**config.mk**
```make
export PLATFORM = ihp-sg13g2
export DESIGN_NAME = mdu_hilo_acc_flat
export DESIGN_NICKNAME = d
export VERILOG_FILES = /design/src/rtl/mdu_pkg.sv /design/src/rtl/mdu_hilo_acc_if.sv /design/src/rtl/mdu_shift_mul.sv /design/src/rtl/mdu_hilo_acc.sv /design/src/flat_wrapper.sv
export SDC_FILE = /design/constraint.sdc
export NUM_CORES = 1
export LEC_CHECK = 0
export BUFFER_PORTS_ARGS = -buffer_cell sg13g2_buf_2
export CELL_PAD_IN_SITES_DETAIL_PLACEMENT = 1
export CELL_PAD_IN_SITES_GLOBAL_PLACEMENT = 1
export CORE_ASPECT_RATIO = 1.75
export CORE_MARGIN = 18
export CORE_UTILIZATION = 49
export DETAILED_ROUTE_END_ITERATION = 10
export GPL_TIMING_DRIVEN = 1
export PLACE_DENSITY_LB_ADDON = 0.1
export SETUP_SLACK_MARGIN = 0.1
export SLEW_MARGIN = 20
export SYNTH_ARGS = -nofsm -noshare
export SYNTH_HDL_FRONTEND = slang
export SYNTH_SLANG_ARGS = --single-unit
export TNS_END_PERCENT = 100
```
**constraint.sdc**
```tcl
create_clock -name clk -period 4.9 [get_ports clk]
set_input_delay 0.98 -clock clk [delete_from_list [all_inputs] [get_ports clk]]
set_output_delay 0.98 -clock clk [all_outputs]
set_load 0.03 [all_outputs]
```
**src/rtl/mdu_pkg.sv**
```systemverilog
`default_nettype none
// ============================================================================
// Module      : mdu_pkg
// Description : Op codes, FSM state type and helpers shared by the HI/LO MDU.
// Revision    : 1.0 - initial release
// ============================================================================
package mdu_pkg;

  localparam int c_op_width = 3;

  typedef enum logic [c_op_width-1:0] {
    MULT  = 3'd0,
    MULTU = 3'd1,
    MADD  = 3'd2,
    MADDU = 3'd3,
    MSUB  = 3'd4,
    MSUBU = 3'd5,
    MTHI  = 3'd6,
    MTLO  = 3'd7
  } mdu_op_e;

  typedef enum logic [1:0] {
    IDLE = 2'd0,
    MUL  = 2'd1,
    ACC  = 2'd2
  } mdu_state_e;

  function automatic logic is_signed(input mdu_op_e op);
    return (op == MULT) || (op == MADD) || (op == MSUB);
  endfunction

endpackage
`default_nettype wire

```
**src/rtl/mdu_hilo_acc_if.sv**
```systemverilog
`default_nettype none
// ============================================================================
// Module      : mdu_hilo_acc_if
// Description : Request/response bundle between the EX stage and the HI/LO MDU.
// Revision    : 1.0 - initial release
// ============================================================================
interface mdu_hilo_acc_if
  import mdu_pkg::*;
#(
  parameter int WIDTH = 32
) ();

  logic                  i_start;
  logic [c_op_width-1:0] i_op;
  logic [WIDTH-1:0]      i_rs;
  logic [WIDTH-1:0]      i_rt;
  logic                  i_flush;
  logic                  o_busy;
  logic                  o_done;
  logic [WIDTH-1:0]      o_hi;
  logic [WIDTH-1:0]      o_lo;

  modport master (
    output i_start, i_op, i_rs, i_rt, i_flush,
    input  o_busy, o_done, o_hi, o_lo
  );

  modport slave (
    input  i_start, i_op, i_rs, i_rt, i_flush,
    output o_busy, o_done, o_hi, o_lo
  );

endinterface
`default_nettype wire

```
**src/rtl/mdu_shift_mul.sv**
```systemverilog
`default_nettype none
// ============================================================================
// Module      : mdu_shift_mul
// Description : Unsigned WIDTH x WIDTH multiplier core, one shift-add per step.
//               MDU_FAST_MUL_EN selects a registered single-cycle multiply.
// Revision    : 1.0 - initial release
// ============================================================================
module mdu_shift_mul #(
  parameter int WIDTH = 32
) (
  input  wire logic               clk,
  input  wire logic               rst,
  input  wire logic               i_load,
  input  wire logic               i_step,
  input  wire logic [WIDTH-1:0]   i_a,
  input  wire logic [WIDTH-1:0]   i_b,
  output logic      [2*WIDTH-1:0] o_prod,
  output logic                    o_last
);

`ifdef MDU_FAST_MUL_EN

  logic [2*WIDTH-1:0] r_prod;

  always_ff @(posedge clk) begin
    if (rst) begin
      r_prod <= '0;
    end else if (i_load) begin
      r_prod <= {{WIDTH{1'b0}}, i_a} * {{WIDTH{1'b0}}, i_b};
    end
  end

  assign o_prod = r_prod;
  assign o_last = 1'b1;

`else

  localparam int c_cnt_w = (WIDTH > 1) ? $clog2(WIDTH) : 1;

  logic [2*WIDTH-1:0] r_mcand;
  logic [WIDTH-1:0]   r_mplier;
  logic [2*WIDTH-1:0] r_prod;
  logic [c_cnt_w-1:0] r_cnt;

  // Multiplicand walks left while the multiplier drains from its LSB.
  always_ff @(posedge clk) begin
    if (rst) begin
      r_mcand  <= '0;
      r_mplier <= '0;
      r_prod   <= '0;
      r_cnt    <= '0;
    end else if (i_load) begin
      r_mcand  <= {{WIDTH{1'b0}}, i_a};
      r_mplier <= i_b;
      r_prod   <= '0;
      r_cnt    <= c_cnt_w'(WIDTH - 1);
    end else if (i_step) begin
      if (r_mplier[0]) begin
        r_prod <= r_prod + r_mcand;
      end
      r_mcand  <= r_mcand << 1;
      r_mplier <= r_mplier >> 1;
      if (r_cnt != '0) begin
        r_cnt <= r_cnt - 1'b1;
      end
    end
  end

  assign o_prod = r_prod;
  assign o_last = (r_cnt == '0);

`endif

endmodule
`default_nettype wire

```
**src/rtl/mdu_hilo_acc.sv**
```systemverilog
`default_nettype none
// ============================================================================
// Module      : mdu_hilo_acc
// Description : Sequential MULT/MADD/MSUB unit owning HI/LO, with MTHI/MTLO.
//               MDU_FAST_MUL_EN replaces the iterative multiply with one cycle.
// Revision    : 1.0 - initial release
// ============================================================================
module mdu_hilo_acc
  import mdu_pkg::*;
#(
  parameter int WIDTH = 32
) (
  input wire logic     clk,
  input wire logic     rst,
  mdu_hilo_acc_if.slave bus
);

  mdu_state_e         r_state, w_state_nxt;
  mdu_op_e            r_op, w_op_in;
  logic               r_neg;
  logic [WIDTH-1:0]   r_hi, r_lo, w_hi_nxt, w_lo_nxt;
  logic               r_done, w_done_nxt;
  logic               w_load, w_step, w_last, w_sgn;
  logic [WIDTH-1:0]   w_mag_rs, w_mag_rt;
  logic [2*WIDTH-1:0] w_prod, w_p, w_acc, w_sum;

  assign w_op_in  = mdu_op_e'(bus.i_op);
  assign w_sgn    = is_signed(w_op_in);
  // Magnitude of the most-negative value is 2^(WIDTH-1), still exact unsigned.
  assign w_mag_rs = (w_sgn && bus.i_rs[WIDTH-1]) ? -bus.i_rs : bus.i_rs;
  assign w_mag_rt = (w_sgn && bus.i_rt[WIDTH-1]) ? -bus.i_rt : bus.i_rt;

  mdu_shift_mul #(
    .WIDTH (WIDTH)
  ) u_mul (
    .clk    (clk),
    .rst    (rst),
    .i_load (w_load),
    .i_step (w_step),
    .i_a    (w_mag_rs),
    .i_b    (w_mag_rt),
    .o_prod (w_prod),
    .o_last (w_last)
  );

  assign w_p   = r_neg ? -w_prod : w_prod;
  assign w_acc = {r_hi, r_lo};

  always_comb begin
    w_sum = w_p;
    case (r_op)
      MADD, MADDU: w_sum = w_acc + w_p;
      MSUB, MSUBU: w_sum = w_acc - w_p;
      default:     w_sum = w_p;
    endcase
  end

  always_comb begin
    w_state_nxt = r_state;
    w_hi_nxt    = r_hi;
    w_lo_nxt    = r_lo;
    w_done_nxt  = 1'b0;
    w_load      = 1'b0;
    w_step      = 1'b0;
    case (r_state)
      IDLE: begin
        // A flush in IDLE drops a coincident request.
        if (bus.i_start && !bus.i_flush) begin
          case (w_op_in)
            MTHI: begin
              w_hi_nxt   = bus.i_rs;
              w_done_nxt = 1'b1;
            end
            MTLO: begin
              w_lo_nxt   = bus.i_rs;
              w_done_nxt = 1'b1;
            end
            default: begin
              w_load = 1'b1;
`ifdef MDU_FAST_MUL_EN
              w_state_nxt = ACC;
`else
              w_state_nxt = MUL;
`endif
            end
          endcase
        end
      end
      MUL: begin
        w_step = 1'b1;
        if (bus.i_flush) begin
          w_state_nxt = IDLE;
        end else if (w_last) begin
          w_state_nxt = ACC;
        end
      end
      ACC: begin
        w_state_nxt = IDLE;
        if (!bus.i_flush) begin
          {w_hi_nxt, w_lo_nxt} = w_sum;
          w_done_nxt           = 1'b1;
        end
      end
      default: w_state_nxt = IDLE;
    endcase
  end

  always_ff @(posedge clk) begin
    if (rst) begin
      r_state <= IDLE;
      r_hi    <= '0;
      r_lo    <= '0;
      r_done  <= 1'b0;
      r_op    <= MULT;
      r_neg   <= 1'b0;
    end else begin
      r_state <= w_state_nxt;
      r_hi    <= w_hi_nxt;
      r_lo    <= w_lo_nxt;
      r_done  <= w_done_nxt;
      if (w_load) begin
        r_op  <= w_op_in;
        r_neg <= w_sgn & (bus.i_rs[WIDTH-1] ^ bus.i_rt[WIDTH-1]);
      end
    end
  end

  assign bus.o_busy = (r_state != IDLE);
  assign bus.o_done = r_done;
  assign bus.o_hi   = r_hi;
  assign bus.o_lo   = r_lo;

endmodule
`default_nettype wire

```
**src/flat_wrapper.sv**
```systemverilog
// flat-port wrapper written by rule: the top's interface ports become plain ports
module mdu_hilo_acc_flat import mdu_pkg::*;
#(
  parameter int WIDTH = 32
)
  (clk, rst, bus_i_start, bus_i_op, bus_i_rs, bus_i_rt, bus_i_flush, bus_o_busy, bus_o_done, bus_o_hi, bus_o_lo);
  mdu_hilo_acc_if #(.WIDTH(WIDTH)) bus_i ();
  input wire logic clk;
  input wire logic rst;
  input wire logic [$bits(bus_i.i_start)-1:0] bus_i_start;
  input wire logic [$bits(bus_i.i_op)-1:0] bus_i_op;
  input wire logic [$bits(bus_i.i_rs)-1:0] bus_i_rs;
  input wire logic [$bits(bus_i.i_rt)-1:0] bus_i_rt;
  input wire logic [$bits(bus_i.i_flush)-1:0] bus_i_flush;
  output wire logic [$bits(bus_i.o_busy)-1:0] bus_o_busy;
  output wire logic [$bits(bus_i.o_done)-1:0] bus_o_done;
  output wire logic [$bits(bus_i.o_hi)-1:0] bus_o_hi;
  output wire logic [$bits(bus_i.o_lo)-1:0] bus_o_lo;
  assign bus_i.i_start = bus_i_start;
  assign bus_i.i_op = bus_i_op;
  assign bus_i.i_rs = bus_i_rs;
  assign bus_i.i_rt = bus_i_rt;
  assign bus_i.i_flush = bus_i_flush;
  assign bus_o_busy = bus_i.o_busy;
  assign bus_o_done = bus_i.o_done;
  assign bus_o_hi = bus_i.o_hi;
  assign bus_o_lo = bus_i.o_lo;
  mdu_hilo_acc #(.WIDTH(WIDTH)) u_core (.clk(clk), .rst(rst), .bus(bus_i));
endmodule
```
==> results by group, run 1 <==
Status
  – Status: finished, final reports clean

Power
  – Sequential share of power: 0.494
  – Maximum vdd ir drop: 5.81 mV
  – Cell internal pwr: 4.20 mW
  – Comb power frac: 0.154
  – Total power: 5.46 mW
  – Leakage: 2390 nW
  – Clk network pwr share: 0.352
  – Psw: 1.25 mW
  – PD cells: 112 nW/µm²
  – Switching Share: 0.230

Critical path
  – Cells along the critical path: nor4_2 > and4_1 > and4_1 > and4_1 > nand4_1 > buf_1 > nor3_2 > nand2_1 > o21ai_1 > xor2_1 > a221oi_1 > or3_1 > nand2_1 > nand2_1 > nor2_2 > o21ai_1 > a221oi_1 > a21oi_1 > xnor2_1 > o21ai_1 > nor2b_1
  – CP Max Fanout: 8
  – Crit path largest cell delay: 380 ps
  – Crit path launch type: register
  – Worst setup path class: reg2reg
  – CP arrival: 4580 ps
  – Worst path slowest cell: and4_1
  – Crit end category: register
  – Data required, critical path: 5040 ps

Global routing
  – Initial antenna violation count: 0
  – Pin count of the biggest net entering global routing: 9
  – GRT overflow: 0
  – First-pass GRT wire length: 194000 µm
  – All-layer global routing usage: 0.144
  – Vias in the first global route: 25.5k

STA
  – Crit share post-route: 0.906
  – Max-fanout violation count: 0
  – RSZ-0062 raised after global routing: false
  – Final worst path period need: 4440 ps
  – Fmax: 225 MHz
  – Setup total negative slack: 0 ps
  – Worst Tran Pin Value: 902 ps
  – Worst slew margin: 0.640
  – Setup violators final: 0
  – Slew Viols, Final: 0
  – Clock skew: 13.8 ps
  – Final hold vios: 0

Synthesis
  – Most frequent cell after synthesis: nand2_1
  – Mapped cell area: 45100 µm²
  – Most used DFF post-synth: dfrbpq_1
  – Sequential share of the synthesized area: 0.256
  – Main area contributors after synthesis: dfrbpq_1, xnor2_1, a21oi_1
  – Leading area contributor after synthesis: dfrbpq_1
  – YS warnings: 1
  – Post-synth top cells: nand2_1, nor2_1, buf_1
  – Synth cell types: 35
  – Top-area cell type share of the netlist area: 0.256
  – Synthesized area per cell: 11.8 µm²
  – Number of synthesized register bits: 235
  – Synth Instances: 3830

Placed design
  – GP Congestion: 0.534
  – Post-DP HPWL: 107000 µm
  – Port buffer count: 136

Clock network
  – CTS buffer count: 39
  – Cts repair resizes: 0
  – Root Driver: buf_16
  – Clock sink count: 235
  – Clk slew on worst S/H paths: 30 ps
  – CTS tree: built
  – Htree depth: 3
  – Clock Latency Late Sink: 280 ps
  – Clock Tree Buf Depth: 3

Routing
  – Detail Route Antenna Nets: 0
  – DR iter-0 viols: 2149
  – First-pass iteration count of the detailed router: 5
  – DR WL/cell: 31.9 µm
  – # DRC: 0
  – Total number of vias: 27.1k
  – Routed WL: 130000 µm
  – Via density: 6.63

Floorplanning
  – Die W: 265 µm
  – Number of tap cells inserted: 0
  – Die area: 116000 µm²
  – Initial core utilization: 0.496
  – Die Y-Extent: 437 µm
  – Row count: 105
  – Num ports: 137
  – Core Area: 90900 µm²

Run
  – Max Cap Viol: 0

Finish
  – Ant diodes: 0
  – Nets: 4163
  – Synth-to-Final Area Change: 7.77%
  – Share of post-route cells with drive strength above 1: 0.0469

Min path
  – Min-Delay Path Class: reg2reg
sequential cells by signal (all words and copies together) (netlist names):
signal / cells
u_core.r_neg: 1
u_core.u_mul.r_mplier: 32
u_core.u_mul.r_cnt: 5
u_core.u_mul.o_prod: 64
u_core.bus.o_lo: 32
u_core.r_op: 2
u_core.bus.o_done: 1
u_core.bus.o_hi: 32
u_core.u_mul.r_mcand: 64
u_core.r_state: 2
layer usage:
metal / vias to the layer above / wire length [µm] / share of wire / global-route usage
Metal4: 8 / 12000 / 0.092 / 0.0165
Metal5: - / 24 / 0.00018 / 0
Metal3: 1264 / 47300 / 0.36 / 0.182
Metal2: 12700 / 71100 / 0.55 / 0.400
Metal1: 13200 / - / - / -
layout make-up:
class / instances / area (µm²)
Clock buffer: 42 / 1910
Fill cell: 6944 / 42300
Inverter: 116 / 631
Multi-Input combinational cell: 2980 / 29000
Sequential cell: 235 / 11500
Tie cell: 235 / 1710
Timing Repair Buffer: 485 / 3780
worst max-delay path, delay by kind of cell, from the launching register on:
family	cells	cell delay, ps
and+or+nand+nor	12	2550
AOI/OAI and AO/OA	6	880
xor gates and xnor gates	2	400
DFF	1	250
buffers and inverters	1	200
power groups by stage:
stage	logic [mW]	registers [mW]	clock network, mW
finish	0.839	2.70	1.92
floorplan	0.595	2.70	0
global route	0.917	2.70	2.00
CTS	0.825	2.70	1.93
global placement	0.796	2.72	0
detailed placement	0.819	2.72	0
kinds of logic (layout without fill, tap and decap cells):
family,after synthesis,count (layout),share of synthesized area
compound gates,951,951,0.206
xor+xnor,449,449,0.145
buf+inv,614,643,0.100
flops,235,235,0.256
mux,9,9,0.00362
other cells,1,235,0.000161
simple gates,1571,1571,0.290
cell usage in the layout, fill, tap and decap left out:
master and count:
inv_1 116, a21oi_1 430, or3_1 27, nor3_1 97, a21o_1 56, nor2_2 2
buf_16 42, xnor2_1 328, nand2_1 499, buf_2 138, buf_4 1, mux2_1 9
a221oi_1 62, a21oi_2 1, a22oi_1 69, o21ai_1 333, buf_1 346, and3_1 17
nand3_1 117, xor2_1 121, nand2b_2 1, nor2b_1 55, nor4_1 27, or4_1 7
dfrbpq_1 235, nand4_1 46, and2_1 71, nand2b_1 53, nor4_2 4, nor2_1 467
and4_1 12, nand3b_1 19, tiehi 235, nor3_2 3, or2_1 47
through the flow:
step                      instance area, µm²  setup WS [ps]  instances  hold slack [ps]   util
final                                  48600            459       4093              309  0.534
after global routing                   48600            124       4093              325  0.534
after CTS                              48500            447       4085              304  0.534
after detailed placement               46600            461       4043              297  0.513
after global placement                 46600            663       4043              285  0.513
after floorplan                        46800           1120       4064              264      -
what timing repair did:
item / 4_1_cts / 5_1_grt
setup buffers: 0 / 8
endpoints found under the setup margin: 0 / 3
hold buffers: 0 / 0
final timing paths:
| path | startpoint | endpoint | slack, ps | depth (start not counted) |
|---|---|---|---|---|
| min reg2reg | u_core.u_mul.r_cnt[4] | u_core.r_state[1] | 310 | 1 |
| min | u_core.u_mul.r_cnt[4] | u_core.r_state[1] | 310 | 1 |
| max | u_core.u_mul.o_prod[1] | u_core.bus.o_hi[28] | 460 | 21 |
| max reg2reg | u_core.u_mul.o_prod[1] | u_core.bus.o_hi[28] | 460 | 21 |
Power figures use the tool's default switching activity.
==> run 2, diff against run 1 <==
Settings changed: SYNTH_HIERARCHICAL set to 1.
==> results by group, run 2 <==
Status
  – Status: finished, final reports clean

Floorplanning
  – Initial core utilization: 0.493 (-0.00270)
  – Num ports: 137 (unchanged)
  – Die Y-Extent: 446 µm (+2.0%)
  – Number of tap cells inserted: 0 (unchanged)
  – Die area: 121000 µm² (+4.0%)
  – Die W: 270 µm (+1.9%)
  – Row count: 108 (+2.9%)
  – Core Area: 95400 µm² (+5.0%)

Critical path
  – Worst path depth: 24 (+14%)
  – Data required, critical path: 5050 ps (about the same)
  – FF-to-FF path depth: 24 (+14%)
  – Crit path buffers/inverters: 5 (+4)
  – CP Max Fanout: 8 (unchanged)
  – Crit path largest cell delay: 390 ps (about the same)
  – Crit path launch type: register
  – CP top delay family: compound AO/OA/AOI/OAI gates
  – Cells along the critical path: nor2b_1 > xnor2_1 > buf_2 > buf_1 > buf_1 > nor4_1 > a221oi_1 > a21o_1 > o21ai_1 > a22oi_1 > o21ai_1 > o21ai_1 > a21oi_2 > o21ai_1 > buf_2 > buf_1 > a21oi_1 > a21oi_1 > nand3_1 > a21o_1 > a21oi_1 > mux2_1 > a21oi_1 > a21o_1
  – CP arrival: 4470 ps (-110 ps)
  – Crit end category: register
  – Worst path slowest cell: xnor2_1
  – Worst setup path class: reg2reg

Routing
  – # DRC: 0 (unchanged)
  – DR WL/cell: 32.8 µm (+3.0%)
  – Detail Route Antenna Nets: 0 (unchanged)
  – Metal3 WL post-DR: 51800 µm (+9.4%)
  – DR iter-0 viols: 2331 (+8.5%)
  – WL Metal2: 73000 µm (+2.5%)
  – Detail Route Metal4 WL: 11100 µm (-7.8%)
  – First-pass iteration count of the detailed router: 5 (unchanged)
  – Total number of vias: 27.7k (+2.1%)
  – Via density: 6.70 (+1.1%)
  – Routed WL: 136000 µm (+4.1%)

Synthesis
  – Sequential share of the synthesized area: 0.245 (-0.0109)
  – Compound-Gate Fraction of Synth Area: 0.180 (-0.0259)
  – Main combinational cell family by area after synthesis: simple AND/OR/NAND/NOR gates
  – Post-synth top cells: nand2_1, nor2_1, a21oi_1
  – Most used DFF post-synth: dfrbpq_1
  – Synth Instances: 3847 (+0.44%)
  – Mapped cell area: 47100 µm² (+4.4%)
  – Synthesized area per cell: 12.2 µm² (+4.0%)
  – Most frequent cell after synthesis: nand2_1
  – Synth cell types: 43 (+23%)
  – Proportion of synthesized area in mux cells: 0.0302 (+0.0266)
  – XOR/XNOR Fraction of Synth Area: 0.143 (-0.00214)
  – Post-synthesis simple-gate area fraction: 0.295 (+0.00511)
  – Leading area contributor after synthesis: dfrbpq_1
  – Main area contributors after synthesis: dfrbpq_1, xnor2_1, nand2_1
  – YS warnings: 5 (+4)
  – Number of synthesized register bits: 235 (unchanged)
  – Top-area cell type share of the netlist area: 0.245 (-0.0109)

STA
  – Worst slew margin: 0.699 (+0.0587)
  – Clock skew: 9.51 ps (-4.28 ps)
  – Fmax: 231 MHz (+2.7%)
  – Max-fanout violation count: 0 (unchanged)
  – RSZ-0062 raised after global routing: false
  – Final worst path period need: 4320 ps (-116 ps)
  – Setup total negative slack: 0 ps (unchanged)
  – Worst Tran Pin Value: 755 ps (-147 ps)
  – Slew Viols, Final: 0 (unchanged)
  – Setup violators final: 0 (unchanged)
  – Final hold vios: 0 (unchanged)
  – Crit share post-route: 0.883 (-0.0237)

Global routing
  – All-layer global routing usage: 0.145 (+0.00105)
  – Pin count of the biggest net entering global routing: 9 (unchanged)
  – GRT overflow: 0 (unchanged)
  – Vias in the first global route: 26.5k (+3.9%)
  – First-pass GRT wire length: 202000 µm (+4.4%)
  – Initial antenna violation count: 0 (unchanged)

Clock network
  – CTS tree: built
  – Htree depth: 3 (unchanged)
  – CTS buffer count: 39 (unchanged)
  – Clock Tree Buf Depth: 3 (unchanged)
  – Clk slew on worst S/H paths: 30 ps (about the same)
  – Root Driver: buf_16
  – Clock sink count: 235 (unchanged)
  – Clock Latency Late Sink: 280 ps (about the same)

Run
  – Max Cap Viol: 0 (unchanged)

Finish
  – Nets: 4203 (+0.96%)
  – Synth-to-Final Area Change: 6.37%
  – Share of post-route cells with drive strength above 1: 0.0554 (+0.00850)
  – Commonest non-fill, non-tap cell in the layout: nand2_1
  – Commonest non-fill, non-tap cells in the layout: nand2_1, nor2_1, a21oi_1

Power
  – PD cells: 109 nW/µm² (-2.8%)
  – Maximum vdd ir drop: 5.30 mV (-8.9%)
  – Total power: 5.47 mW (+0.21%)
  – Leakage: 2600 nW (+8.7%)

Min path
  – Min-Delay Path Class: reg2reg
  – Hold Path Depth: 2 (+1)

Placed design
  – Post-DP HPWL: 112000 µm (+4.8%)
  – GP Congestion: 0.555 (+3.9%)
  – Port buffer count: 136 (unchanged)
==> run 2: kinds of logic (layout without fill, tap and decap cells) <==
logic type             after synthesis  in the layout
buffers and inverters              594            647
AND/OR/NAND/NOR                   1623           1623
multiplexers                        78             78
other                                2            237
flip-flops                         235            235
XOR/XNOR                           462            462
AO/OA/AOI/OAI                      853            853
==> run 2: final timing paths <==
kind                               end                      start  slack (ps)
min reg2reg  u_core/u_mul/r_mplier[31]  u_core/u_mul/r_mplier[31]         310
max                u_core/bus.o_hi[30]             u_core/r_op[2]         580
max reg2reg        u_core/bus.o_hi[30]             u_core/r_op[2]         580
min          u_core/u_mul/r_mplier[31]  u_core/u_mul/r_mplier[31]         310
==> run 2: layer usage <==
| metal | share of wire | vias to the layer above | track usage |
|---|---|---|---|
| Metal1 | - | 13400 | - |
| Metal2 | 0.54 | 13100 | 0.395 |
| Metal3 | 0.38 | 1194 | 0.193 |
| Metal4 | 0.081 | 9 | 0.0158 |
| Metal5 | 0.00029 | - | 0 |
==> run 2: per-stage QoR <==
stage | util | instance area [µm²] | setup slack (ps) | std cells | hold slack, ps
floorplan | - | 48700 | 1240 | 4080 | 288
global placement | 0.504 | 48100 | 645 | 4080 | 305
detailed placement | 0.504 | 48100 | 385 | 4080 | 307
CTS | 0.524 | 50000 | 298 | 4122 | 315
global route | 0.524 | 50000 | 132 | 4133 | 330
finish | 0.525 | 50100 | 575 | 4135 | 311
==> run 2: area by class of cell <==
cell class	instances	area, µm²
Fill cell	7213	45400
Multi-Input combinational cell	3016	30500
Sequential cell	235	11500
Timing Repair Buffer	481	3760
Clock buffer	42	1910
Tie cell	235	1710
Inverter	124	677
Antenna cell	2	10.9
==> run 2: worst min-delay path: stages, from the launching register on <==
cell and delay, ps:
dfrbpq_1 170, nand3b_1 40, a21oi_1 50
==> run 2: power breakdown <==
part	internal [mW]	total (mW)	switching, mW
clock network	1.25	1.93	0.681
logic	0.317	0.848	0.531
registers	2.66	2.69	0.0366
total	4.22	5.47	1.25
==> run 2: repair_timing <==
action,CTS,global route
endpoints found under the setup margin,0,2
setup buffers,0,11
gates resized for setup,0,0
hold endpoints to repair,0,0
hold buffers,0,0
==> run 3, diff against run 2 <==
Settings changed: ABC_AREA set to 1, CORE_UTILIZATION 49 to 48.
==> results by group, run 3 <==
Floorplanning
  – Core Area: 75900 µm² (-20%)
  – Initial core utilization: 0.487 (-0.00597)
  – Row count: 96 (-11%)
  – Num ports: 137 (unchanged)
  – Die Y-Extent: 403 µm (-9.6%)
  – Die area: 99100 µm² (-18%)
  – Number of tap cells inserted: 0 (unchanged)
  – Die W: 246 µm (-9.0%)

Routing
  – Detail Route Antenna Nets: 0 (unchanged)
  – Total number of vias: 24.0k (-13%)
  – First-pass iteration count of the detailed router: 5 (unchanged)
  – Routed WL: 110000 µm (-19%)
  – DR WL/cell: 28.8 µm (-12%)
  – Via density: 6.26 (-6.5%)
  – # DRC: 0 (unchanged)
  – DR iter-0 viols: 2014 (-14%)

Placed design
  – Port buffer count: 136 (unchanged)
  – Pre-CTS WS: -644 ps (-1030 ps)
  – GP Congestion: 0.536 (-3.4%)
  – Post-DP HPWL: 86400 µm (-23%)
  – Number of instances in the placed design: 3668 (-10%)

Power
  – Maximum vdd ir drop: 5.27 mV (-0.50%)
  – Total power: 6.16 mW (+13%)
  – Switching Share: 0.267 (+0.0393)
  – Psw: 1.65 mW (+32%)
  – Cell internal pwr: 4.51 mW (+6.9%)
  – Leakage: 1710 nW (-34%)
  – Sequential share of power: 0.443 (-0.049)
  – Clk network pwr share: 0.310 (-0.043)
  – PD cells: 138 nW/µm² (+26%)
  – Comb power frac: 0.247 (+0.092)

Finish
  – Ant diodes: 0 (-2)
  – Nets: 3907 (-7.0%)
  – Layout fillers: 5860 (-19%)
  – Register area: 11500 µm² (about the same)
  – Commonest non-fill, non-tap cells in the layout: buf_1, nand2_1, a21oi_1
  – Fin cells: 3837 (-7.2%)
  – Synth-to-Final Area Change: 20.8%
  – Footprint of the multi-input gates: 22600 µm² (-26%)
  – Share of post-route cells with drive strength above 1: 0.122 (+0.0666)
  – Commonest non-fill, non-tap cell in the layout: buf_1

STA
  – Worst Tran Pin Value: 459 ps (-297 ps)
  – Worst slew margin: 0.817 (+0.118)
  – Crit share post-route: 1.14 (+0.262)
  – Final hold slack: 305 ps (-5.71 ps)
  – Clock skew: 7.47 ps (-2.04 ps)
  – Setup ws final: -706 ps (-1280 ps)
  – Slew Viols, Final: 0 (unchanged)
  – Final hold vios: 0 (unchanged)
  – RSZ-0062 raised after global routing: true
  – Fmax: 178 MHz (-23%)
  – Final worst path period need: 5610 ps (+1280 ps)
  – Setup violators final: 17 (+17)
  – Setup total negative slack: -7980 ps (-7980 ps)
  – Max-fanout violation count: 0 (unchanged)

Synthesis
  – Post-synth top cells: nand2_1, a21oi_1, nor2_1
  – Sequential share of the synthesized area: 0.311 (+0.0665)
  – Leading area contributor after synthesis: dfrbpq_1
  – Synth cell types: 35 (-19%)
  – Synthesized area per cell: 11.9 µm² (-3.1%)
  – Number of synthesized register bits: 235 (unchanged)
  – Mapped cell area: 37000 µm² (-21%)
  – Top-area cell type share of the netlist area: 0.311 (+0.0665)
  – Most used DFF post-synth: dfrbpq_1
  – Most frequent cell after synthesis: nand2_1
  – YS warnings: 5 (unchanged)
  – Synth Instances: 3120 (-19%)
  – Main area contributors after synthesis: dfrbpq_1, a21oi_1, nand2_1

Clock network
  – Clock Latency Late Sink: 270 ps (about the same)
  – Clock Tree Buf Depth: 3 (unchanged)
  – Hold Buf Count CTS: 0 (unchanged)
  – Clk slew on worst S/H paths: 30 ps (about the same)
  – CTS buffer count: 39 (unchanged)
  – Clock sink count: 235 (unchanged)
  – CTS tree: built
  – Htree depth: 3 (unchanged)
  – Root Driver: buf_16

Status
  – Failing checks: setup timing
  – Status: finished, violations left

Critical path
  – Worst setup path class: reg2reg
  – Data required, critical path: 5040 ps (about the same)
  – Crit end category: register
  – Crit path launch type: register
  – CP Max Fanout: 4 (-4)
  – CP arrival: 5750 ps (+1280 ps)
  – Crit path largest cell delay: 190 ps (-200 ps)
  – Crit path top cell by count: nand4_1
  – Worst path slowest cell: dfrbpq_2

Global routing
  – Initial antenna violation count: 0 (unchanged)
  – Vias in the first global route: 22.2k (-16%)
  – GRT overflow: 0 (unchanged)
  – Pin count of the biggest net entering global routing: 9 (unchanged)
  – All-layer global routing usage: 0.140 (-0.00572)
  – First-pass GRT wire length: 162000 µm (-20%)

Min path
  – Min-Delay Path Class: reg2reg

Run
  – Max Cap Viol: 0 (unchanged)
[run 3: cell count changes after synthesis, sizes merged, moves of 33 or more]
cell | previous run | this run
nand2 | 467 | 535
xnor2 | 333 | 195
buf | 469 | 188
a22oi | 63 | 28
mux2 | 78 | 0
inv | 124 | 339
nand4 | 45 | 12
a21o | 39 | 3
xor2 | 129 | 39
nor2 | 439 | 369
or2 | 47 | 14
nor3 | 118 | 66
nor4 | 55 | 10
[run 3: cell families (layout without fill, tap and decap cells)]
group / after synthesis / count (layout) / synth area share
other: 2 / 235 / 0.000392
buffers and inverters: 527 / 1011 / 0.0912
AND/OR/NAND/NOR: 1285 / 1285 / 0.283
flip-flops: 235 / 235 / 0.311
AO/OA/AOI/OAI: 837 / 837 / 0.222
XOR/XNOR: 234 / 234 / 0.0918
[run 3: power by group through the flow]
stage               clock network, mW  logic (mW)  registers, mW
floorplan                           0       0.836           2.75
global placement                    0        1.22           2.75
detailed placement                  0        1.27           2.75
CTS                              1.91        1.37           2.73
global route                     1.99        1.66           2.73
finish                           1.91        1.52           2.73
[run 3: final cells by class]
class / instances / area share
flip-flops and latches: 235 / 0.258
repair buffers: 630 / 0.113
tie cells: 235 / 0.0382
multi-input cells: 2356 / 0.507
inverters: 339 / 0.0421
clock buffers: 42 / 0.0426
[run 3: layer usage]
metal | vias to the layer above | GRT usage | share of wire | wire, µm
Metal1 | 11700 | - | - | -
Metal5 | - | 0 | 0.00035 | 39
Metal3 | 1189 | 0.161 | 0.33 | 36400
Metal2 | 11200 | 0.413 | 0.58 | 63800
Metal4 | 6 | 0.0134 | 0.092 | 10200
[run 3: what timing repair did]
item                                    4_1_cts  5_1_grt
endpoints found under the setup margin       23       31
gates resized for setup                      77       99
pin swaps                                    35       51
setup buffers                                81       46
[run 3: worst paths after layout]
path | from | end | slack [ps] | cells past startpoint
max | u_core/u_mul/o_prod[0] | u_core/bus.o_hi[24] | -710 | 47
min | u_core/r_state[0] | u_core/bus.o_done | 310 | 1
max reg2reg | u_core/u_mul/o_prod[0] | u_core/bus.o_hi[24] | -710 | 47
min reg2reg | u_core/r_state[0] | u_core/bus.o_done | 310 | 1
[run 3: worst max-delay path: cells and delay by family, from the launching register on]
kind	cells	cell delay, ps
AOI/OAI and AO/OA	6	740
xor gates and xnor gates	2	210
buffers and inverters	15	1520
DFF	1	190
and+or+nand+nor	24	2810
[run 3: per-stage QoR]
stage,instance area (µm²),utilization
after detailed placement,41100,0.542
after CTS,43900,0.579
after global routing,44700,0.588
final,44700,0.588
after floorplan,38700,-
after global placement,41100,0.542
